--- src/rtl/mlp_host_driver.sv ---
// mlp_host_driver: initiator side of the MLP core start/done protocol with input packing, weight store and result stream
//   clk, rst (async active-low) | s_data/s_valid/s_ready: input words | w_addr/w_data/w_we/w_ready: weight byte port
//   mlp_*: packed inputs, weights, start pulse, core result/done | m_data/m_valid/m_ready/m_timeout: result | busy: run in flight
module mlp_host_driver #(
  parameter int WORDSIZE  = 8,
  parameter int DIMENSION = 7,
  parameter int TIMEOUT   = 255
) (
  input  logic                              clk,
  input  logic                              rst,
  input  logic [WORDSIZE-1:0]               s_data,
  input  logic                              s_valid,
  output logic                              s_ready,
  input  logic [4:0]                        w_addr,
  input  logic [WORDSIZE-1:0]               w_data,
  input  logic                              w_we,
  output logic                              w_ready,
  output logic [DIMENSION*WORDSIZE-1:0]     mlp_data_in,
  output logic [(DIMENSION+1)*WORDSIZE-1:0] mlp_weight_1_1,
  output logic [(DIMENSION+1)*WORDSIZE-1:0] mlp_weight_1_2,
  output logic [3*WORDSIZE-1:0]             mlp_weight_2_1,
  output logic                              mlp_start,
  input  logic [WORDSIZE-1:0]               mlp_data_out,
  input  logic                              mlp_done,
  output logic [WORDSIZE-1:0]               m_data,
  output logic                              m_valid,
  input  logic                              m_ready,
  output logic                              m_timeout,
  output logic                              busy
);
  localparam int NW = 2*(DIMENSION+1)+3;
  localparam int CW = $clog2(DIMENSION+1);
  localparam int TW = $clog2(TIMEOUT);
  typedef enum logic [2:0] {S_LOAD, S_FIRE, S_ARM, S_WAIT, S_RESULT} state_t;
  state_t r_state, w_next;
  logic [CW-1:0] r_cnt;
  logic [TW-1:0] r_tmo;
  logic [NW*WORDSIZE-1:0] r_wt;
  logic [DIMENSION*WORDSIZE-1:0] r_in;
  logic [WORDSIZE-1:0] r_mdata;
  logic r_mtmo;
  logic w_s_hs, w_tmo_hit;
  assign s_ready = r_state == S_LOAD && r_cnt < CW'(DIMENSION);
  assign w_ready = r_state == S_LOAD;
  assign w_s_hs = s_valid && s_ready;
  assign w_tmo_hit = r_tmo == TW'(TIMEOUT-1);
  assign mlp_start = r_state == S_FIRE;
  assign m_valid = r_state == S_RESULT;
  assign busy = r_state == S_FIRE || r_state == S_ARM || r_state == S_WAIT;
  assign m_data = r_mdata;
  assign m_timeout = r_mtmo;
  assign mlp_data_in = r_in;
  // Weight store is one byte array: group 1_1, then 1_2, then 2_1, bias in the low byte of each
  assign mlp_weight_1_1 = r_wt[(DIMENSION+1)*WORDSIZE-1:0];
  assign mlp_weight_1_2 = r_wt[2*(DIMENSION+1)*WORDSIZE-1 -: (DIMENSION+1)*WORDSIZE];
  assign mlp_weight_2_1 = r_wt[NW*WORDSIZE-1 -: 3*WORDSIZE];
  always_comb begin
    w_next = r_state;
    case (r_state)
      // Jump straight to FIRE on the last word so start follows the final handshake by one cycle
      S_LOAD:   w_next = w_s_hs && r_cnt == CW'(DIMENSION-1) ? S_FIRE : S_LOAD;
      S_FIRE:   w_next = S_ARM;
      // ARM ignores done: the core may still be holding done from the previous run
      S_ARM:    w_next = S_WAIT;
      S_WAIT:   w_next = mlp_done || w_tmo_hit ? S_RESULT : S_WAIT;
      S_RESULT: w_next = m_ready ? S_LOAD : S_RESULT;
      default:  w_next = S_LOAD;
    endcase
  end
  always_ff @(posedge clk or negedge rst) begin
    if (!rst) begin
      r_state <= S_LOAD;
      r_cnt   <= '0;
      r_tmo   <= '0;
      r_wt    <= '0;
      r_in    <= '0;
      r_mdata <= '0;
      r_mtmo  <= 1'b0;
    end else begin
      r_state <= w_next;
      for (int k = 0; k < DIMENSION; k++)
        if (w_s_hs && r_cnt == CW'(k)) r_in[k*WORDSIZE +: WORDSIZE] <= s_data;
      for (int k = 0; k < NW; k++)
        if (w_we && w_ready && w_addr == 5'(k)) r_wt[k*WORDSIZE +: WORDSIZE] <= w_data;
      if (w_s_hs) r_cnt <= r_cnt + CW'(1);
      if (r_state == S_FIRE) r_cnt <= '0;
      if (r_state == S_WAIT) begin
        // done has priority over a coinciding timeout
        if (mlp_done) begin
          r_mdata <= mlp_data_out;
          r_mtmo  <= 1'b0;
        end else if (w_tmo_hit) begin
          r_mdata <= '0;
          r_mtmo  <= 1'b1;
        end else r_tmo <= r_tmo + TW'(1);
      end
      if (r_state == S_RESULT && m_ready) r_tmo <= '0;
    end
  end
endmodule

--- config.mk ---
export PLATFORM = asap7
export DESIGN_NAME = mlp_host_driver
export DESIGN_NICKNAME = d
export VERILOG_FILES = /design/src/rtl/mlp_host_driver.sv
export SDC_FILE = /design/constraint.sdc
export NUM_CORES = 1
export LEC_CHECK = 0
export BUFFER_PORTS_ARGS = -buffer_cell BUFx2_ASAP7_75t_R
export CAP_MARGIN = 20
export CORE_MARGIN = 0.75
export CORE_UTILIZATION = 59
export CORNER = BC
export CTS_CLUSTER_SIZE = 40
export DETAILED_ROUTE_END_ITERATION = 8
export PLACE_DENSITY_LB_ADDON = 0.1
export SLEW_MARGIN = 5
export SYNTH_ARGS = -nofsm -noshare
export SYNTH_HDL_FRONTEND = slang
export SYNTH_SLANG_ARGS = --single-unit
export TNS_END_PERCENT = 5
--- constraint.sdc ---
# times in ps, capacitances in fF
create_clock -name clk -period 456 [get_ports clk]
set_clock_uncertainty 5 [all_clocks]
set_input_delay 114 -clock clk [delete_from_list [all_inputs] [get_ports clk]]
set_output_delay 114 -clock clk [all_outputs]
set_load 1 [all_outputs]
--- asap7_excerpts/config.mk ---
# Some lines of asap7/config.mk
# The design's config.mk overrides what is set with ?=.
export DONT_USE_CELLS          = *x1p*_ASAP7* *xp*_ASAP7*
export DONT_USE_CELLS          += SDF* ICG*
export PLACE_DENSITY ?= 0.60
export MIN_ROUTING_LAYER       ?= M2
export MIN_CLK_ROUTING_LAYER   ?= M4
export MAX_ROUTING_LAYER       ?= M7
--- asap7_excerpts/tech.lef ---
# Some lines of asap7/lef/asap7_tech_1x_201209.lef
LAYER M2
  TYPE ROUTING ;
  DIRECTION HORIZONTAL ;
  WIDTH 0.018 ;
  PITCH 0.045 0.036 ;
END M2
LAYER M3
  TYPE ROUTING ;
  DIRECTION VERTICAL ;
  PITCH 0.036 ;
  WIDTH 0.018 ;
END M3
LAYER M4
  TYPE ROUTING ;
  DIRECTION HORIZONTAL ;
  PITCH 0.048 ;
  WIDTH 0.024 ;
END M4
LAYER M5
  TYPE ROUTING ;
  DIRECTION VERTICAL ;
  PITCH 0.048 ;
  WIDTH 0.024 ;
END M5
LAYER M6
  TYPE ROUTING ;
  DIRECTION HORIZONTAL ;
  PITCH 0.064 ;
  WIDTH 0.032 ;
END M6
LAYER M7
  TYPE ROUTING ;
  DIRECTION VERTICAL ;
  PITCH 0.064 ;
  WIDTH 0.032 ;
  TYPE ROUTING ;
  DIRECTION VERTICAL ;
END M7
# Some lines of asap7/lef/asap7sc7p5t_28_R_1x_220121a.lef
SITE asap7sc7p5t
  CLASS CORE ;
  SIZE 0.054 BY 0.270 ;
END asap7sc7p5t
--- asap7_excerpts/setRC.tcl ---
# Some lines of asap7/setRC.tcl
# Resistance in kohm and capacitance in fF, per um of wire. Final timing uses extracted values instead.
set_layer_rc -layer M2 -resistance 4.62311E-02 -capacitance 1.84542E-01
set_layer_rc -layer M3 -resistance 3.63251E-02 -capacitance 1.53955E-01
set_layer_rc -layer M4 -resistance 2.03083E-02 -capacitance 1.89434E-01
set_layer_rc -layer M5 -resistance 1.93005E-02 -capacitance 1.71593E-01
set_layer_rc -layer M6 -resistance 1.18619E-02 -capacitance 1.76146E-01
set_layer_rc -layer M7 -resistance 1.25311E-02 -capacitance 1.47030E-01
set_wire_rc -signal -resistance 3.23151E-02 -capacitance 1.73323E-01
set_wire_rc -clock -resistance 5.13971E-02 -capacitance 1.44549E-01
--- asap7_excerpts/cells.lib ---
/* Excerpt of the cell library that the flow read, with its values unchanged. It holds, for a
   selection of cell families, the type with the most instances after synthesis of run 1. Some cells
   of the worst setup path after synthesis of run 1 are included. Some of that path's arcs have
   their delay table, in full. The other tables are samples, cut to their first index points. Units
   and nominal conditions, the same in each file, are given once. Everything else is left out. */
/* asap7/lib/NLDM/asap7sc7p5t_AO_RVT_FF_nldm_211120.lib.gz */
library (asap7sc7p5t_AO_RVT_FF_nldm_211120) {
  delay_model : table_lookup;
  capacitive_load_unit (1,ff);
  leakage_power_unit : "1pW";
  time_unit : "1ps";
  voltage_unit : "1V";
  nom_temperature : 0;
  nom_voltage : 0.77;
  operating_conditions (PVT_0P77V_0C) {
    process : 1;
    temperature : 0;
    voltage : 0.77;
  }
  lu_table_template (delay_template_7x7_x1) {
    variable_1 : input_net_transition;
    variable_2 : total_output_net_capacitance;
  }
  cell (AO21x1_ASAP7_75t_R) {
    area : 0.08748;
    pin (Y) {
      direction : output;
      function : "(A1 * A2) + (B)";
      timing () {
        related_pin : "A2";
        timing_sense : positive_unate;
        timing_type : combinational;
        cell_rise (delay_template_7x7_x1) {
          index_1 ("5, 10, 20, 40, 80, 160, 320");
          index_2 ("0.72, 1.44, 2.88, 5.76, 11.52, 23.04, 46.08");
          values ( \
            "12.3905, 14.6609, 18.7278, 26.4243, 41.5564, 71.7318, 132", \
            "13.773, 16.0403, 20.1113, 27.8128, 42.9539, 73.1253, 133.401", \
            "15.9433, 18.2661, 22.3658, 30.0145, 45.1426, 75.31, 135.583", \
            "18.6427, 20.9522, 25.113, 32.9493, 48.1292, 78.3025, 138.572", \
            "22.2918, 24.644, 28.7704, 36.5386, 51.8416, 82.3442, 142.557", \
            "26.7957, 29.3292, 33.5759, 41.3537, 56.4963, 86.8103, 147.537", \
            "31.6977, 34.6586, 39.2014, 47.1008, 62.3716, 92.7601, 153.257" \
          );
        }
      }
    }
    pin (A1) {
      direction : input;
      capacitance : 0.620008;
    }
    pin (A2) {
      direction : input;
      capacitance : 0.634173;
    }
    pin (B) {
      direction : input;
      capacitance : 0.634463;
    }
  }
  cell (AO21x2_ASAP7_75t_R) {
    area : 0.10206;
    leakage_power () {
      value : 117.924;
    }
    pin (Y) {
      direction : output;
      function : "(A1 * A2) + (B)";
    }
    pin (A1) {
      direction : input;
      capacitance : 0.619635;
    }
    pin (A2) {
      direction : input;
      capacitance : 0.635558;
    }
    pin (B) {
      direction : input;
      capacitance : 0.635811;
    }
  }
}
/* asap7/lib/NLDM/asap7sc7p5t_INVBUF_RVT_FF_nldm_220122.lib.gz */
library (asap7sc7p5t_INVBUF_RVT_FF_nldm_211120) {
  lu_table_template (delay_template_7x7_x1) {
    variable_1 : input_net_transition;
    variable_2 : total_output_net_capacitance;
  }
  cell (BUFx3_ASAP7_75t_R) {
    area : 0.08748;
    pin (Y) {
      direction : output;
      function : "A";
      timing () {
        related_pin : "A";
        timing_sense : positive_unate;
        timing_type : combinational;
        cell_rise (delay_template_7x7_x1) {
          index_1 ("5, 10, 20, 40, 80, 160, 320");
          index_2 ("1.44, 2.88, 5.76, 11.52, 23.04, 46.08, 92.16");
          values ( \
            "11.5991, 13.2707, 16.1685, 21.4832, 31.7658, 52.1587, 92.8633", \
            "13.1278, 14.7776, 17.6644, 22.9715, 33.2555, 53.6453, 94.3518", \
            "15.8255, 17.495, 20.3944, 25.6585, 35.9459, 56.3511, 97.0527", \
            "19.397, 21.1285, 24.0605, 29.4169, 39.6587, 60.0748, 100.767", \
            "24.01, 25.8579, 28.8689, 34.2457, 44.549, 64.9698, 105.804", \
            "29.7434, 31.8028, 35.0564, 40.4207, 50.6544, 71.1613, 111.883", \
            "36.184, 38.5544, 42.1955, 48.0169, 58.3653, 78.6883, 119.356" \
          );
        }
      }
    }
    pin (A) {
      direction : input;
      capacitance : 0.693513;
    }
  }
  cell (INVx1_ASAP7_75t_R) {
    area : 0.04374;
    leakage_power () {
      value : 32.6162;
    }
    pin (Y) {
      direction : output;
      function : "!A";
    }
    pin (A) {
      direction : input;
      capacitance : 0.683716;
    }
  }
}
/* asap7/lib/NLDM/asap7sc7p5t_SIMPLE_RVT_FF_nldm_211120.lib.gz */
library (asap7sc7p5t_SIMPLE_RVT_FF_nldm_250407) {
  lu_table_template (delay_template_7x7) {
    variable_1 : input_net_transition;
    variable_2 : total_output_net_capacitance;
  }
  cell (AND3x1_ASAP7_75t_R) {
    area : 0.08748;
    cell_leakage_power : 64.4823;
    leakage_power () {
      value : 64.4823;
    }
    pin (Y) {
      direction : output;
      function : "(A * B * C)";
    }
    pin (A) {
      direction : input;
      capacitance : 0.653322;
    }
    pin (B) {
      direction : input;
      capacitance : 0.612447;
    }
    pin (C) {
      direction : input;
      capacitance : 0.645417;
    }
  }
  cell (AND4x1_ASAP7_75t_R) {
    area : 0.10206;
    pin (Y) {
      direction : output;
      function : "(A * B * C * D)";
      timing () {
        related_pin : "D";
        timing_sense : positive_unate;
        timing_type : combinational;
        cell_rise (delay_template_7x7) {
          index_1 ("5, 10, 20, 40, 80, 160, 320");
          index_2 ("0.72, 1.44, 2.88, 5.76, 11.52, 23.04, 46.08");
          values ( \
            "21.5407, 24.4278, 29.2699, 37.665, 53.196, 83.5155, 143.911", \
            "22.1376, 25.022, 29.858, 38.2563, 53.791, 84.1086, 144.489", \
            "23.1777, 26.0617, 30.894, 39.2961, 54.8279, 85.1505, 145.556", \
            "24.6138, 27.5692, 32.4811, 40.9674, 56.5559, 86.8762, 147.269", \
            "26.7493, 29.7651, 34.758, 43.3363, 59.0565, 89.5232, 149.919", \
            "29.9204, 33.1069, 38.3001, 47.0652, 62.9146, 93.4259, 153.977", \
            "34.1975, 37.717, 43.3561, 52.6223, 68.9572, 99.7136, 160.329" \
          );
        }
      }
    }
    pin (A) {
      direction : input;
      capacitance : 0.65759;
    }
    pin (B) {
      direction : input;
      capacitance : 0.613859;
    }
    pin (C) {
      direction : input;
      capacitance : 0.612111;
    }
    pin (D) {
      direction : input;
      capacitance : 0.630056;
    }
  }
  cell (NOR2x1_ASAP7_75t_R) {
    area : 0.08748;
    cell_leakage_power : 45.8729;
    leakage_power () {
      value : 45.8729;
    }
    pin (Y) {
      direction : output;
      function : "(!A * !B)";
    }
    pin (A) {
      direction : input;
      capacitance : 1.08944;
    }
    pin (B) {
      direction : input;
      capacitance : 1.10419;
    }
  }
}
/* asap7/lib/NLDM/asap7sc7p5t_SEQ_RVT_FF_nldm_220123.lib */
library (asap7sc7p5t_SEQ_RVT_FF_nldm_220123) {
  power_lut_template (passive_power_template_7x1) {
    variable_1 : input_transition_time;
  }
  cell (DFFASRHQNx1_ASAP7_75t_R) {
    area : 0.37908;
    leakage_power () {
      value : 190.671;
    }
    pin (QN) {
      direction : output;
      function : "IQN";
    }
    pin (CLK) {
      direction : input;
      capacitance : 0.503152;
      internal_power () {
        when : "(!D * !RESETN * !SETN * !QN)";
        rise_power (passive_power_template_7x1) {
          index_1 ("5, 10, 20");
          values ( \
            "0.3345, 0.32966, 0.324972" \
          );
        }
      }
    }
    pin (D) {
      direction : input;
      capacitance : 0.623429;
    }
    pin (RESETN) {
      direction : input;
      capacitance : 0.802909;
    }
    pin (SETN) {
      direction : input;
      capacitance : 1.16446;
    }
    ff (IQN,IQNN) {
      clear : "!SETN";
      clocked_on : "CLK";
      next_state : "!D";
      preset : "!RESETN";
    }
  }
}
# ---- The excerpt's cells in the synthesized netlist of run 1
# cell n total_area_um2
set synth_cells_by_type {}
lappend synth_cells_by_type {INVx1 236 10.323}
lappend synth_cells_by_type {DFFASRHQNx1 231 87.567}
lappend synth_cells_by_type {AND3x1 120 10.498}
lappend synth_cells_by_type {AO21x2 99 10.104}
lappend synth_cells_by_type {AO21x1 84 7.348}
lappend synth_cells_by_type {NOR2x1 62 5.424}
lappend synth_cells_by_type {BUFx3 17 1.487}
lappend synth_cells_by_type {AND4x1 5 0.510}
lappend synth_cells_by_type {{types not in the excerpt (22)} 195 20.645}
lappend synth_cells_by_type {{all cells} 1049 153.906}

# ---- Worst setup path after synthesis of run 1, arc by arc
# No wires, ideal clock.
dict set report synth_path_start {
  kind {input port to flip-flop}
  port_arrival_ps 114.0
}
# cell pins edges in_slew_ps fanout output_load_fF arc_delay_ps t_out_ps
set synth_arcs {}
lappend synth_arcs {BUFx3 {A -> Y} {rise -> rise} 0.0 6 5.54 14.4 128.4}
lappend synth_arcs {AND5x1 {C -> Y} {rise -> rise} 14.2 3 1.89 32.8 161.3}
lappend synth_arcs {AND4x1 {D -> Y} {rise -> rise} 19.0 1 1.33 25.5 186.8}
lappend synth_arcs {BUFx6f {A -> Y} {rise -> rise} 14.3 7 7.96 16.7 203.5}
lappend synth_arcs {BUFx6f {A -> Y} {rise -> rise} 11.5 10 7.28 15.6 219.1}
lappend synth_arcs {AO21x1 {A2 -> Y} {rise -> rise} 10.7 1 0.62 13.6 232.7}
dict set report synth_capture {
  t_arrival_ps 232.7
  required_ps 436.3
  path_slack_ps 203.6
}

==> metrics.csv, run 1 <==
stage,metric,value,unit
run_status,status,"complete, but fails checks",
run_status,failing checks,max-slew violations,
global_routing,largest net degree at the start of global routing,87,
critical_path,worst r2r src,r_state[1]$_DFF_PN0_,
yosys,adder-cell share of the synthesized area,0,
timing,Slew Limit Fails,24,
timing,unrepaired setup endpoints after global routing,no,
placed_design,RePlAce Congestion,0.568,
worst_hold_path,hold path start,m_timeout$_DFFE_PN0P_,
yosys,Synth cell types,30,
timing,WHS,35.8,ps
drt,Post-DRT Antenna Nets,0,
critical_path,CP required,337,ps
yosys,Post-Synthesis Cell Area,154,um2
timing,Fmax,2.90,GHz
clock_tree,setup bufs post-CTS,0,
clock_tree,"Reg clk slew, reported paths",12,ps
yosys,Most used DFF post-synth,DFFASRHQNx1,
clock_tree,cts bufs inserted,26,
timing,"Hold Vio Cnt, Final",0,
drt,routed wire length,3350,um
timing,Final WS setup,111,ps
drt,drt pass-1 iters,4,
final_layout,most frequent cells in the layout,"BUFx2 (265), INVx1 (236), DFFASRHQNx1 (231), TIEHIx1 (231), AND3x1 (120)",
pwr,Worst IR Drop VDD,5.83,mV
yosys,post-synthesis xor/xnor area fraction,0.00104,
clock_tree,CTS sink count,231,
drt,drc violations,0,
global_routing,Overall Global Routing Usage,0.128,
drt,WL/cell,2.05,um
yosys,Syn Inst Count,1049,
pwr,Pwr Total,0.00182,W
critical_path,critical path endpoint category,output port,
die,starting density of the core,0.600,
placed_design,# port buffers,256,
die,core box area,256,um2
yosys,Ys Warns,1,
timing,Worst-Margin Slew,329,ps
critical_path,crit path kind,reg2out,
clock_tree,post-cts resize count,0,
final_layout,fillcell total,1408,
yosys,post-synthesis simple-gate area fraction,0.168,
timing,post-layout min period,345,ps
timing,Setup TNS,0,ps
drt,DRT iter0 DRCs,267,
die,die height,17.7,um
yosys,Seq cells post-synth,231,
yosys,ys async rst share,1.00,
placed_design,Place WS,150,ps
pwr,power per cell area,9770,nW/um2
pwr,P_leak,88.4,nW
drt,Max Used Layer,M5,
global_routing,"Remaining Overflow, GRT",0,
drt,Vias,11100,
drt,DR WL M4,511,um
die,Die Width,17.7,um
die,I/O Pins,257,
final_layout,area delta synth->final,21.2,%
critical_path,worst setup path start,r_state[1]$_DFF_PN0_,
critical_path,Arrival @ worst endpoint,226,ps
global_routing,vias in the first global route,9835,
drt,routed wl M3,1610,um
final_layout,nets,1537,
yosys,main combinational cell family by area after synthesis,simple AND/OR/NAND/NOR gates,
final_layout,antenna cells,0,
clock_tree,CTS Hold Bufs,0,
timing,Max transition margin,-0.0280,
critical_path,Setup crit start kind,flip-flop,
clock_tree,later-pin clock latency in the skew report,73,ps
critical_path,crit path max fanout,10,
clock_tree,CTS HTree Levels,1,
final_layout,share of cells above drive strength 1,0.307,
clock_tree,CTS tree,built,
clock_tree,clock tree buffer depth,3,
worst_hold_path,HP Class,reg2reg,
die,Rows,59,
final_layout,"most common cell after layout, fill and taps aside",BUFx2,
drt,vias per cell,6.79,
global_routing,first-pass GRT wire length,5080,um
placed_design,HPWL after detailed placement,2350,um
yosys,sequential area share after synthesis,0.569,
yosys,syn avg cell area,0.147,um2
clock_tree,CTS root buffer,BUFx4,
flow_run,maxcap violations,0,
yosys,post-synthesis compound-gate area fraction,0.153,
timing,final worst-path cycle share,0.756,
timing,final setup vio count,0,
drt,M2 wire length,1080,um
die,area of the die,312,um2
[sequential cells by signal, indices dropped and copies added, names as in the netlist]
name	cells
r_tmo	8
r_cnt	3
mlp_data_in	56
m_data	8
r_state	3
r_wt	152
m_timeout	1
[cell families after synthesis]
family	after synthesis
xor gates and xnor gates	1
AOI/OAI and AO/OA	236
and+or+nand+nor	277
other	1
buffers and inverters	303
DFF	231
[per-stage QoR]
stage	std cells	utilization	instance area [um2]
6_report	1635	0.728	187
5_1_grt	1635	0.728	187
4_1_cts	1635	0.728	187
3_5_place_dp	1592	0.703	180
3_3_place_gp	1592	0.703	180
2_1_floorplan	1279	-	164
[synthesized netlist by cell type, types with 2 or more instances]
library cell | n | area [um2]
AND2x2 | 13 | 1.14
AND3x1 | 120 | 10.5
AND4x1 | 5 | 0.510
AND5x2 | 5 | 1.46
AO21x1 | 84 | 7.35
AO21x2 | 99 | 10.1
AO22x1 | 8 | 1.05
AO31x2 | 2 | 0.467
AOI21x1 | 3 | 0.350
BUFx2 | 30 | 2.19
BUFx3 | 17 | 1.49
BUFx4f | 2 | 0.233
BUFx6f | 17 | 2.48
DFFASRHQNx1 | 231 | 87.6
INVx1 | 236 | 10.3
NAND2x1 | 49 | 4.29
NOR2x1 | 62 | 5.42
OA211x2 | 3 | 0.350
OA21x2 | 35 | 3.57
OAI21x1 | 2 | 0.233
OR3x1 | 10 | 0.875
OR4x1 | 3 | 0.306
OR5x1 | 6 | 0.700
[final cells by class]
class	instances	area (um2)	share of cell area
timing repair buffer	261	19.3	0.103
tap	118	3.44	0.0184
multi-input combinational	514	49.5	0.265
inverter	237	10.4	0.0559
tie	231	10.1	0.0541
sequential	231	87.6	0.469
clock buffer	43	6.28	0.0337
[metal layers]
metal,up-vias,track usage
M1,3963,-
M2,5959,0.313
M3,1005,0.254
M4,181,0.0341
M5,0,0.0326
M6,0,0
M7,-,0
[report_power, final]
group	switching [W]	internal, W
clock network	0.000259	0.000340
logic	0.000209	0.000216
registers	0.0000480	0.000753
total	0.000515	0.00131
[final timing paths]
| kind | endpoint | slack (ps) | cells after the start |
|---|---|---|---|
| min reg2reg | m_timeout$_DFFE_PN0P_ | 36 | 1 |
| min | m_timeout$_DFFE_PN0P_ | 36 | 1 |
| max | s_ready | 111 | 4 |
| min in group asynchronous | mlp_data_in[47]$_DFFE_PN0P_ | 40 | 1 |
| max reg2reg | r_wt[91]$_DFFE_PN0P_ | 178 | 5 |
| max in group asynchronous | m_data[4]$_DFFE_PN0P_ | 277 | 2 |
[critical path, cell delays in order, from the launching register on]
cell and delay [ps]:
DFFASRHQNx1 69, NAND3x2 38, INVx5 13, AND2x2 18
BUFx2 13
(Power assumes the default switching activity.)
==> run 2, diff against run 1 <==
Settings changed: ABC_AREA set to 1, CORE_UTILIZATION 59 to 51.
Clock period 456 ps to 305 ps, I/O delays scaled along.
==> metrics.csv, run 2 <==
stage,metric,value,unit,change
yosys,ys async rst share,1.00,,unchanged
timing,final setup vio count,0,,unchanged
pwr,Worst IR Drop VDD,4.60,mV,-21%
die,Rows,67,,+14%
drt,drc violations,0,,unchanged
final_layout,nets,1700,,+11%
final_layout,max reg flops,152,,unchanged
timing,post-layout min period,282,ps,
critical_path,Critical Path End,s_ready,,
timing,unrepaired setup endpoints after global routing,no,,
yosys,syn avg cell area,0.145,um2,-1.2%
clock_tree,post-cts resize count,0,,unchanged
clock_tree,CTS Hold Bufs,0,,unchanged
die,starting density of the core,0.518,,-0.0826
critical_path,worst setup path start,r_state[1]$_DFF_PN0_,,
final_layout,most frequent cells in the layout,"INVx1 (267), BUFx2 (263), DFFASRHQNx1 (231), TIEHIx1 (231), NAND2x1 (153)",,
global_routing,"Remaining Overflow, GRT",0,,unchanged
critical_path,R2R Path End,r_wt[56]$_DFFE_PN0P_,,
critical_path,Arrival @ worst endpoint,201,ps,-25 ps
drt,vias per cell,6.40,,-5.8%
drt,M2 wire length,1270,um,+17%
yosys,Ys Warns,1,,unchanged
pwr,Pwr Total,0.00479,W,+160%
timing,WHS,6.81,ps,-29.0 ps
placed_design,# port buffers,256,,unchanged
yosys,Seq cells post-synth,231,,unchanged
clock_tree,"Reg clk slew, reported paths",12,ps,about the same
yosys,Synth cell types,27,,-10%
clock_tree,CTS sink count,231,,unchanged
pwr,P_leak,92.2,nW,+4.3%
clock_tree,clock tree buffer depth,3,,unchanged
yosys,Syn Inst Count,1179,,+12%
clock_tree,cts bufs inserted,27,,+3.8%
timing,final worst-path cycle share,0.925,,
die,core box area,330,um2,+29%
critical_path,crit path kind,reg2out,,
final_layout,share of cells above drive strength 1,0.218,,-0.0883
timing,Worst-Margin Slew,151,ps,-178 ps
critical_path,CP peak stage delay,58,ps,-12 ps
placed_design,RePlAce Congestion,0.575,,+1.2%
timing,Fmax,3.54,GHz,
worst_hold_path,HP Class,in2async,,
drt,routed wl M3,1780,um,+11%
critical_path,CP Cell Sequence,NAND3x2 > NOR2x1 > BUFx2,,
drt,DR WL M4,382,um,-25%
clock_tree,setup bufs post-CTS,0,,unchanged
drt,WL/cell,1.99,um,-3.1%
die,I/O Pins,257,,unchanged
timing,Setup TNS,0,ps,unchanged
drt,routed wire length,3610,um,+7.7%
yosys,synth top area cells,"DFFASRHQNx1 (51%), OAI21x1 (9.4%), NAND2x1 (7.8%)",,
timing,Slew Limit Fails,0,,-100%
yosys,most frequent cell after synthesis,INVx1,,
yosys,top-area cell type share of the netlist area,0.512,,-0.0567
clock_tree,CTS tree,built,,
yosys,Post-synth top cells,"INVx1 (267), DFFASRHQNx1 (231), NAND2x1 (153), OAI21x1 (138), NOR2x1 (99)",,
pwr,power per cell area,23000,nW/um2,+140%
critical_path,Crit-path slowest cell,DFFASRHQNx1,,
timing,"Hold Vio Cnt, Final",0,,unchanged
final_layout,Reg with most FFs,r_wt,,
die,area of the die,392,um2,+26%
clock_tree,later-pin clock latency in the skew report,71,ps,about the same
critical_path,critical path endpoint category,output port,,
final_layout,area delta synth->final,21.8,%,
yosys,Synth area leader,DFFASRHQNx1,,
clock_tree,CTS HTree Levels,1,,unchanged
die,die height,19.8,um,+12%
global_routing,first-pass GRT wire length,5600,um,+10%
drt,DRT iter0 DRCs,261,,-2.2%
clock_tree,CTS root buffer,BUFx4,,
global_routing,Overall Global Routing Usage,0.111,,-0.0166
critical_path,CP required,224,ps,-113 ps
critical_path,r2r setup slk,54,ps,-124 ps
critical_path,worst r2r src,r_state[1]$_DFF_PN0_,,
final_layout,antenna cells,0,,unchanged
die,Die Width,19.8,um,+12%
drt,drt pass-1 iters,4,,unchanged
drt,Post-DRT Antenna Nets,0,,unchanged
yosys,Post-Synthesis Cell Area,171,um2,+11%
yosys,sequential area share after synthesis,0.512,,-0.0567
global_routing,largest net degree at the start of global routing,63,,-28%
critical_path,Setup crit start kind,flip-flop,,
run_status,status,completed,,
timing,Max transition margin,0.528,,+0.556
critical_path,worst-case reg-to-reg path depth,7,,+2
drt,Vias,11600,,+4.6%
global_routing,vias in the first global route,10700,,+8.6%
final_layout,"most common cell after layout, fill and taps aside",INVx1,,
placed_design,HPWL after detailed placement,2660,um,+13%
yosys,Most used DFF post-synth,DFFASRHQNx1,,
flow_run,maxcap violations,0,,unchanged
critical_path,crit path max fanout,6,,-4
drt,Max Used Layer,M5,,
==> run 2: cell types whose count changed after synthesis, sizes merged, moves of 9 or more <==
cell	before	now
AO21	183	44
OAI21	2	138
NAND2	49	157
AND3	120	21
AOI21	3	54
NOR3	1	52
NOR2	62	102
INV	237	270
OA21	35	2
NAND3	1	15
OR3	10	0
OR4	3	12
==> run 2: cell type report <==
cell class	count	area, um2
tie	231	10.1
tap	134	3.91
clock inverter	1	0.0729
timing repair buffer	292	22.5
clock buffer	45	6.90
sequential	231	87.6
inverter	270	11.9
multi-input combinational	612	65.3
fill	1829	122
==> run 2: through the flow <==
stage | setup WS [ps] | instance area, um2 | std cells | utilization
2_1_floorplan | 78.3 | 181 | 1409 | -
3_3_place_gp | 56.9 | 201 | 1770 | 0.609
3_5_place_dp | 55.4 | 201 | 1770 | 0.609
4_1_cts | 20.2 | 208 | 1816 | 0.631
5_1_grt | 13.5 | 208 | 1816 | 0.631
6_report | 22.8 | 208 | 1816 | 0.631
==> run 2: logic make-up after synthesis <==
kind of cell    count (synthesis)  synth area share
compound gates                238             0.155
other cells                     1          0.000256
xor+xnor                        5           0.00469
simple gates                  369             0.222
flops                         231             0.512
buf+inv                       335             0.106
==> run 2: worst min-delay path by stage <==
stage,startpoint,endpoint,cells after the start
after floorplan,r_wt[104]$_DFFE_PN0P_,r_wt[104]$_DFFE_PN0P_,1
after global placement,r_wt[106]$_DFFE_PN0P_,r_wt[106]$_DFFE_PN0P_,1
after detailed placement,r_wt[109]$_DFFE_PN0P_,r_wt[109]$_DFFE_PN0P_,1
after CTS,rst,mlp_data_in[13]$_DFFE_PN0P_,1
after global routing,rst,mlp_data_in[13]$_DFFE_PN0P_,1
final,rst,mlp_data_in[13]$_DFFE_PN0P_,1
==> run 2: where the power goes <==
group | leakage [nW] | switching, W | internal [W] | total, W
registers | 25.1 | 0.000195 | 0.00162 | 0.00182
clock network | 5.88 | 0.000400 | 0.000567 | 0.000967
logic | 61.2 | 0.00115 | 0.000851 | 0.00200
total | 92.2 | 0.00175 | 0.00304 | 0.00479
==> run 2: critical path: cells and delay by family (launching register included) <==
family                 cells  cell delay [ps]
AND/OR/NAND/NOR            2               51
flip-flops                 1               58
buffers and inverters      1               19
==> run 2: routing by layer <==
metal	vias up	global-route usage
M7	-	0
M6	0	0
M5	0	0.0290
M4	188	0.0354
M3	681	0.228
M2	6443	0.256
M1	4308	-
==> run 3, diff against run 2 <==
Settings changed: ABC_AREA 1 to not set, CORE_UTILIZATION 51 to 50.
==> metrics.csv, run 3 (same netlist as run 1, synthesis figures left out) <==
stage,metric,value,unit,change
clock_tree,"Reg clk slew, reported paths",14,ps,+2 ps
clock_tree,clock tree buffer depth,3,,unchanged
clock_tree,CTS sink count,231,,unchanged
clock_tree,later-pin clock latency in the skew report,73,ps,about the same
timing,Final WS setup,17.5,ps,-5.37 ps
final_layout,fin area,189,um2,-9.1%
die,die height,19.0,um,-3.9%
drt,M2 wire length,1260,um,-1.0%
run_status,status,completed,,
drt,Post-DRT Antenna Nets,0,,unchanged
timing,Fmax,3.48,GHz,-1.9%
final_layout,most frequent cells in the layout,"BUFx2 (263), INVx1 (236), DFFASRHQNx1 (231), TIEHIx1 (231), AND3x1 (120)",,
drt,drt pass-1 iters,4,,unchanged
pwr,sequential share of power,0.422,,+0.042
critical_path,critical path endpoint category,output port,,
clock_tree,CTS tree,built,,
die,Rows,64,,-4.5%
placed_design,RePlAce Congestion,0.562,,-2.2%
drt,drc violations,0,,unchanged
drt,routed wire length,3490,um,-3.4%
final_layout,nets,1554,,-8.6%
pwr,power per cell area,14900,nW/um2,-35%
critical_path,r2r setup slk,47,ps,-8 ps
worst_hold_path,HP Class,in2reg,,
timing,Setup TNS,0,ps,unchanged
final_layout,Reg with most FFs,r_wt,,
die,core box area,302,um2,-8.4%
final_layout,share of cells above drive strength 1,0.315,,+0.0969
critical_path,crit path max fanout,5,,-1
drt,DRT iter0 DRCs,211,,-19%
global_routing,"Remaining Overflow, GRT",0,,unchanged
timing,Max transition margin,0.637,,+0.109
pwr,Sw Ratio,0.277,,-0.0873
clock_tree,cts bufs inserted,27,,unchanged
global_routing,Overall Global Routing Usage,0.115,,+0.00319
critical_path,worst-case reg-to-reg path depth,5,,-2
timing,Slew Limit Fails,0,,unchanged
placed_design,Place WS,38.3,ps,-17.1 ps
global_routing,first-pass GRT wire length,5320,um,-5.1%
placed_design,# port buffers,256,,unchanged
final_layout,"most common cell after layout, fill and taps aside",BUFx2,,
clock_tree,CTS Hold Bufs,0,,unchanged
pwr,combinational fraction of design power,0.226,,-0.192
drt,WL/cell,2.09,um,+5.4%
critical_path,CP required,224,ps,about the same
die,starting density of the core,0.509,,-0.00869
timing,unrepaired setup endpoints after global routing,no,,
placed_design,placement-stage cell area,182,um2,-9.7%
timing,final worst-path cycle share,0.943,,+0.0176
final_layout,max reg flops,152,,unchanged
die,I/O Pins,257,,unchanged
clock_tree,CTS root buffer,BUFx4,,
timing,WHS,9.19,ps,+2.38 ps
drt,DR WL M4,439,um,+15%
final_layout,area delta synth->final,23.0,%,
flow_run,maxcap violations,0,,unchanged
worst_hold_path,Hold Path Cell Cnt,2,,
global_routing,vias in the first global route,9921,,-7.1%
pwr,Internal,0.00204,W,-33%
drt,vias per cell,6.69,,+4.6%
final_layout,antenna cells,0,,unchanged
worst_hold_path,hold path start,mlp_data_out[2],,
pwr,Worst IR Drop VDD,4.97,mV,+8.0%
critical_path,Setup crit start kind,flip-flop,,
pwr,NetSw,0.000785,W,-55%
critical_path,worst r2r src,r_state[0]$_DFF_PN0_,,
drt,routed wl M3,1650,um,-7.5%
critical_path,R2R Path End,r_wt[92]$_DFFE_PN0P_,,
timing,post-layout min period,288,ps,+5.37 ps
placed_design,HPWL after detailed placement,2440,um,-8.4%
clock_tree,CTS HTree Levels,1,,unchanged
worst_hold_path,Hold EP,m_data[2]$_DFFE_PN0P_,,
timing,"Hold Vio Cnt, Final",0,,unchanged
timing,Worst-Margin Slew,116,ps,-35.0 ps
drt,Vias,11100,,-4.1%
critical_path,crit path kind,reg2out,,
die,area of the die,363,um2,-7.6%
pwr,P_leak,91.1,nW,-1.2%
clock_tree,post-cts resize count,0,,unchanged
pwr,Clock Power Share,0.352,,+0.150
critical_path,Arrival @ worst endpoint,206,ps,+5 ps
timing,final setup vio count,0,,unchanged
global_routing,largest net degree at the start of global routing,55,,-13%
die,Die Width,19.0,um,-3.9%
-- run 3: cell types whose count changed in the layout (fill, tap and decap cells not counted), moves of 33 or more --
cell / change
OA21x2: +33
AND3x1: +100
NOR2x1: -37
OAI21x1: -136
NOR3x1: -51
AO21x2: +99
NAND2x1: -104
AOI21x1: -51
AO21x1: +40
-- run 3: final cells by class --
cell class	count	area (um2)
tie	231	10.1
clock buffer	46	7.19
fill	1728	113
sequential	231	87.6
timing repair buffer	277	20.8
tap	128	3.73
multi-input combinational	514	49.5
inverter	237	10.4
-- run 3: worst max-delay path by stage --
| stage | start | end | depth (start not counted) |
|---|---|---|---|
| floorplan | w_we | r_wt[129]$_DFFE_PN0P_ | 6 |
| global placement | r_state[1]$_DFF_PN0_ | r_wt[90]$_DFFE_PN0P_ | 5 |
| detailed placement | r_state[1]$_DFF_PN0_ | r_wt[92]$_DFFE_PN0P_ | 5 |
| CTS | r_state[0]$_DFF_PN0_ | s_ready | 4 |
| global route | r_state[0]$_DFF_PN0_ | s_ready | 4 |
| finish | r_state[0]$_DFF_PN0_ | m_valid | 4 |
-- run 3: power groups by stage --
stage	combinational (W)	clock (W)	sequential (W)
6_report	0.000639	0.000995	0.00119
5_1_grt	0.000675	0.00104	0.00120
4_1_cts	0.000643	0.00100	0.00119
3_5_place_dp	0.000640	0	0.00121
3_3_place_gp	0.000636	0	0.00121
2_1_floorplan	0.000385	0	0.00121
-- run 3: metal layers --
layer  track usage  share of wire
M2           0.276           0.36
M3           0.225           0.47
M4          0.0359           0.13
M5          0.0294          0.041
M6               0              0
M7               0              0
-- run 3: timing repair --
action	4_1_cts	5_1_grt
endpoints found under the hold margin	0	0
setup buffers	2	2
endpoints found under the setup margin	1	1
-- run 3: through the flow --
stage,power (W),instances,utilization
2_1_floorplan,0.00159,1279,-
3_3_place_gp,0.00185,1614,0.601
3_5_place_dp,0.00185,1614,0.601
4_1_cts,0.00284,1662,0.625
5_1_grt,0.00291,1664,0.626
6_report,0.00283,1664,0.626
-- run 3: worst max-delay path, cell delays in order, from the launching register on --
cell and delay (ps):
DFFASRHQNx1 59, BUFx3 25, NAND2x1 15, NOR2x1 15, BUFx2 18
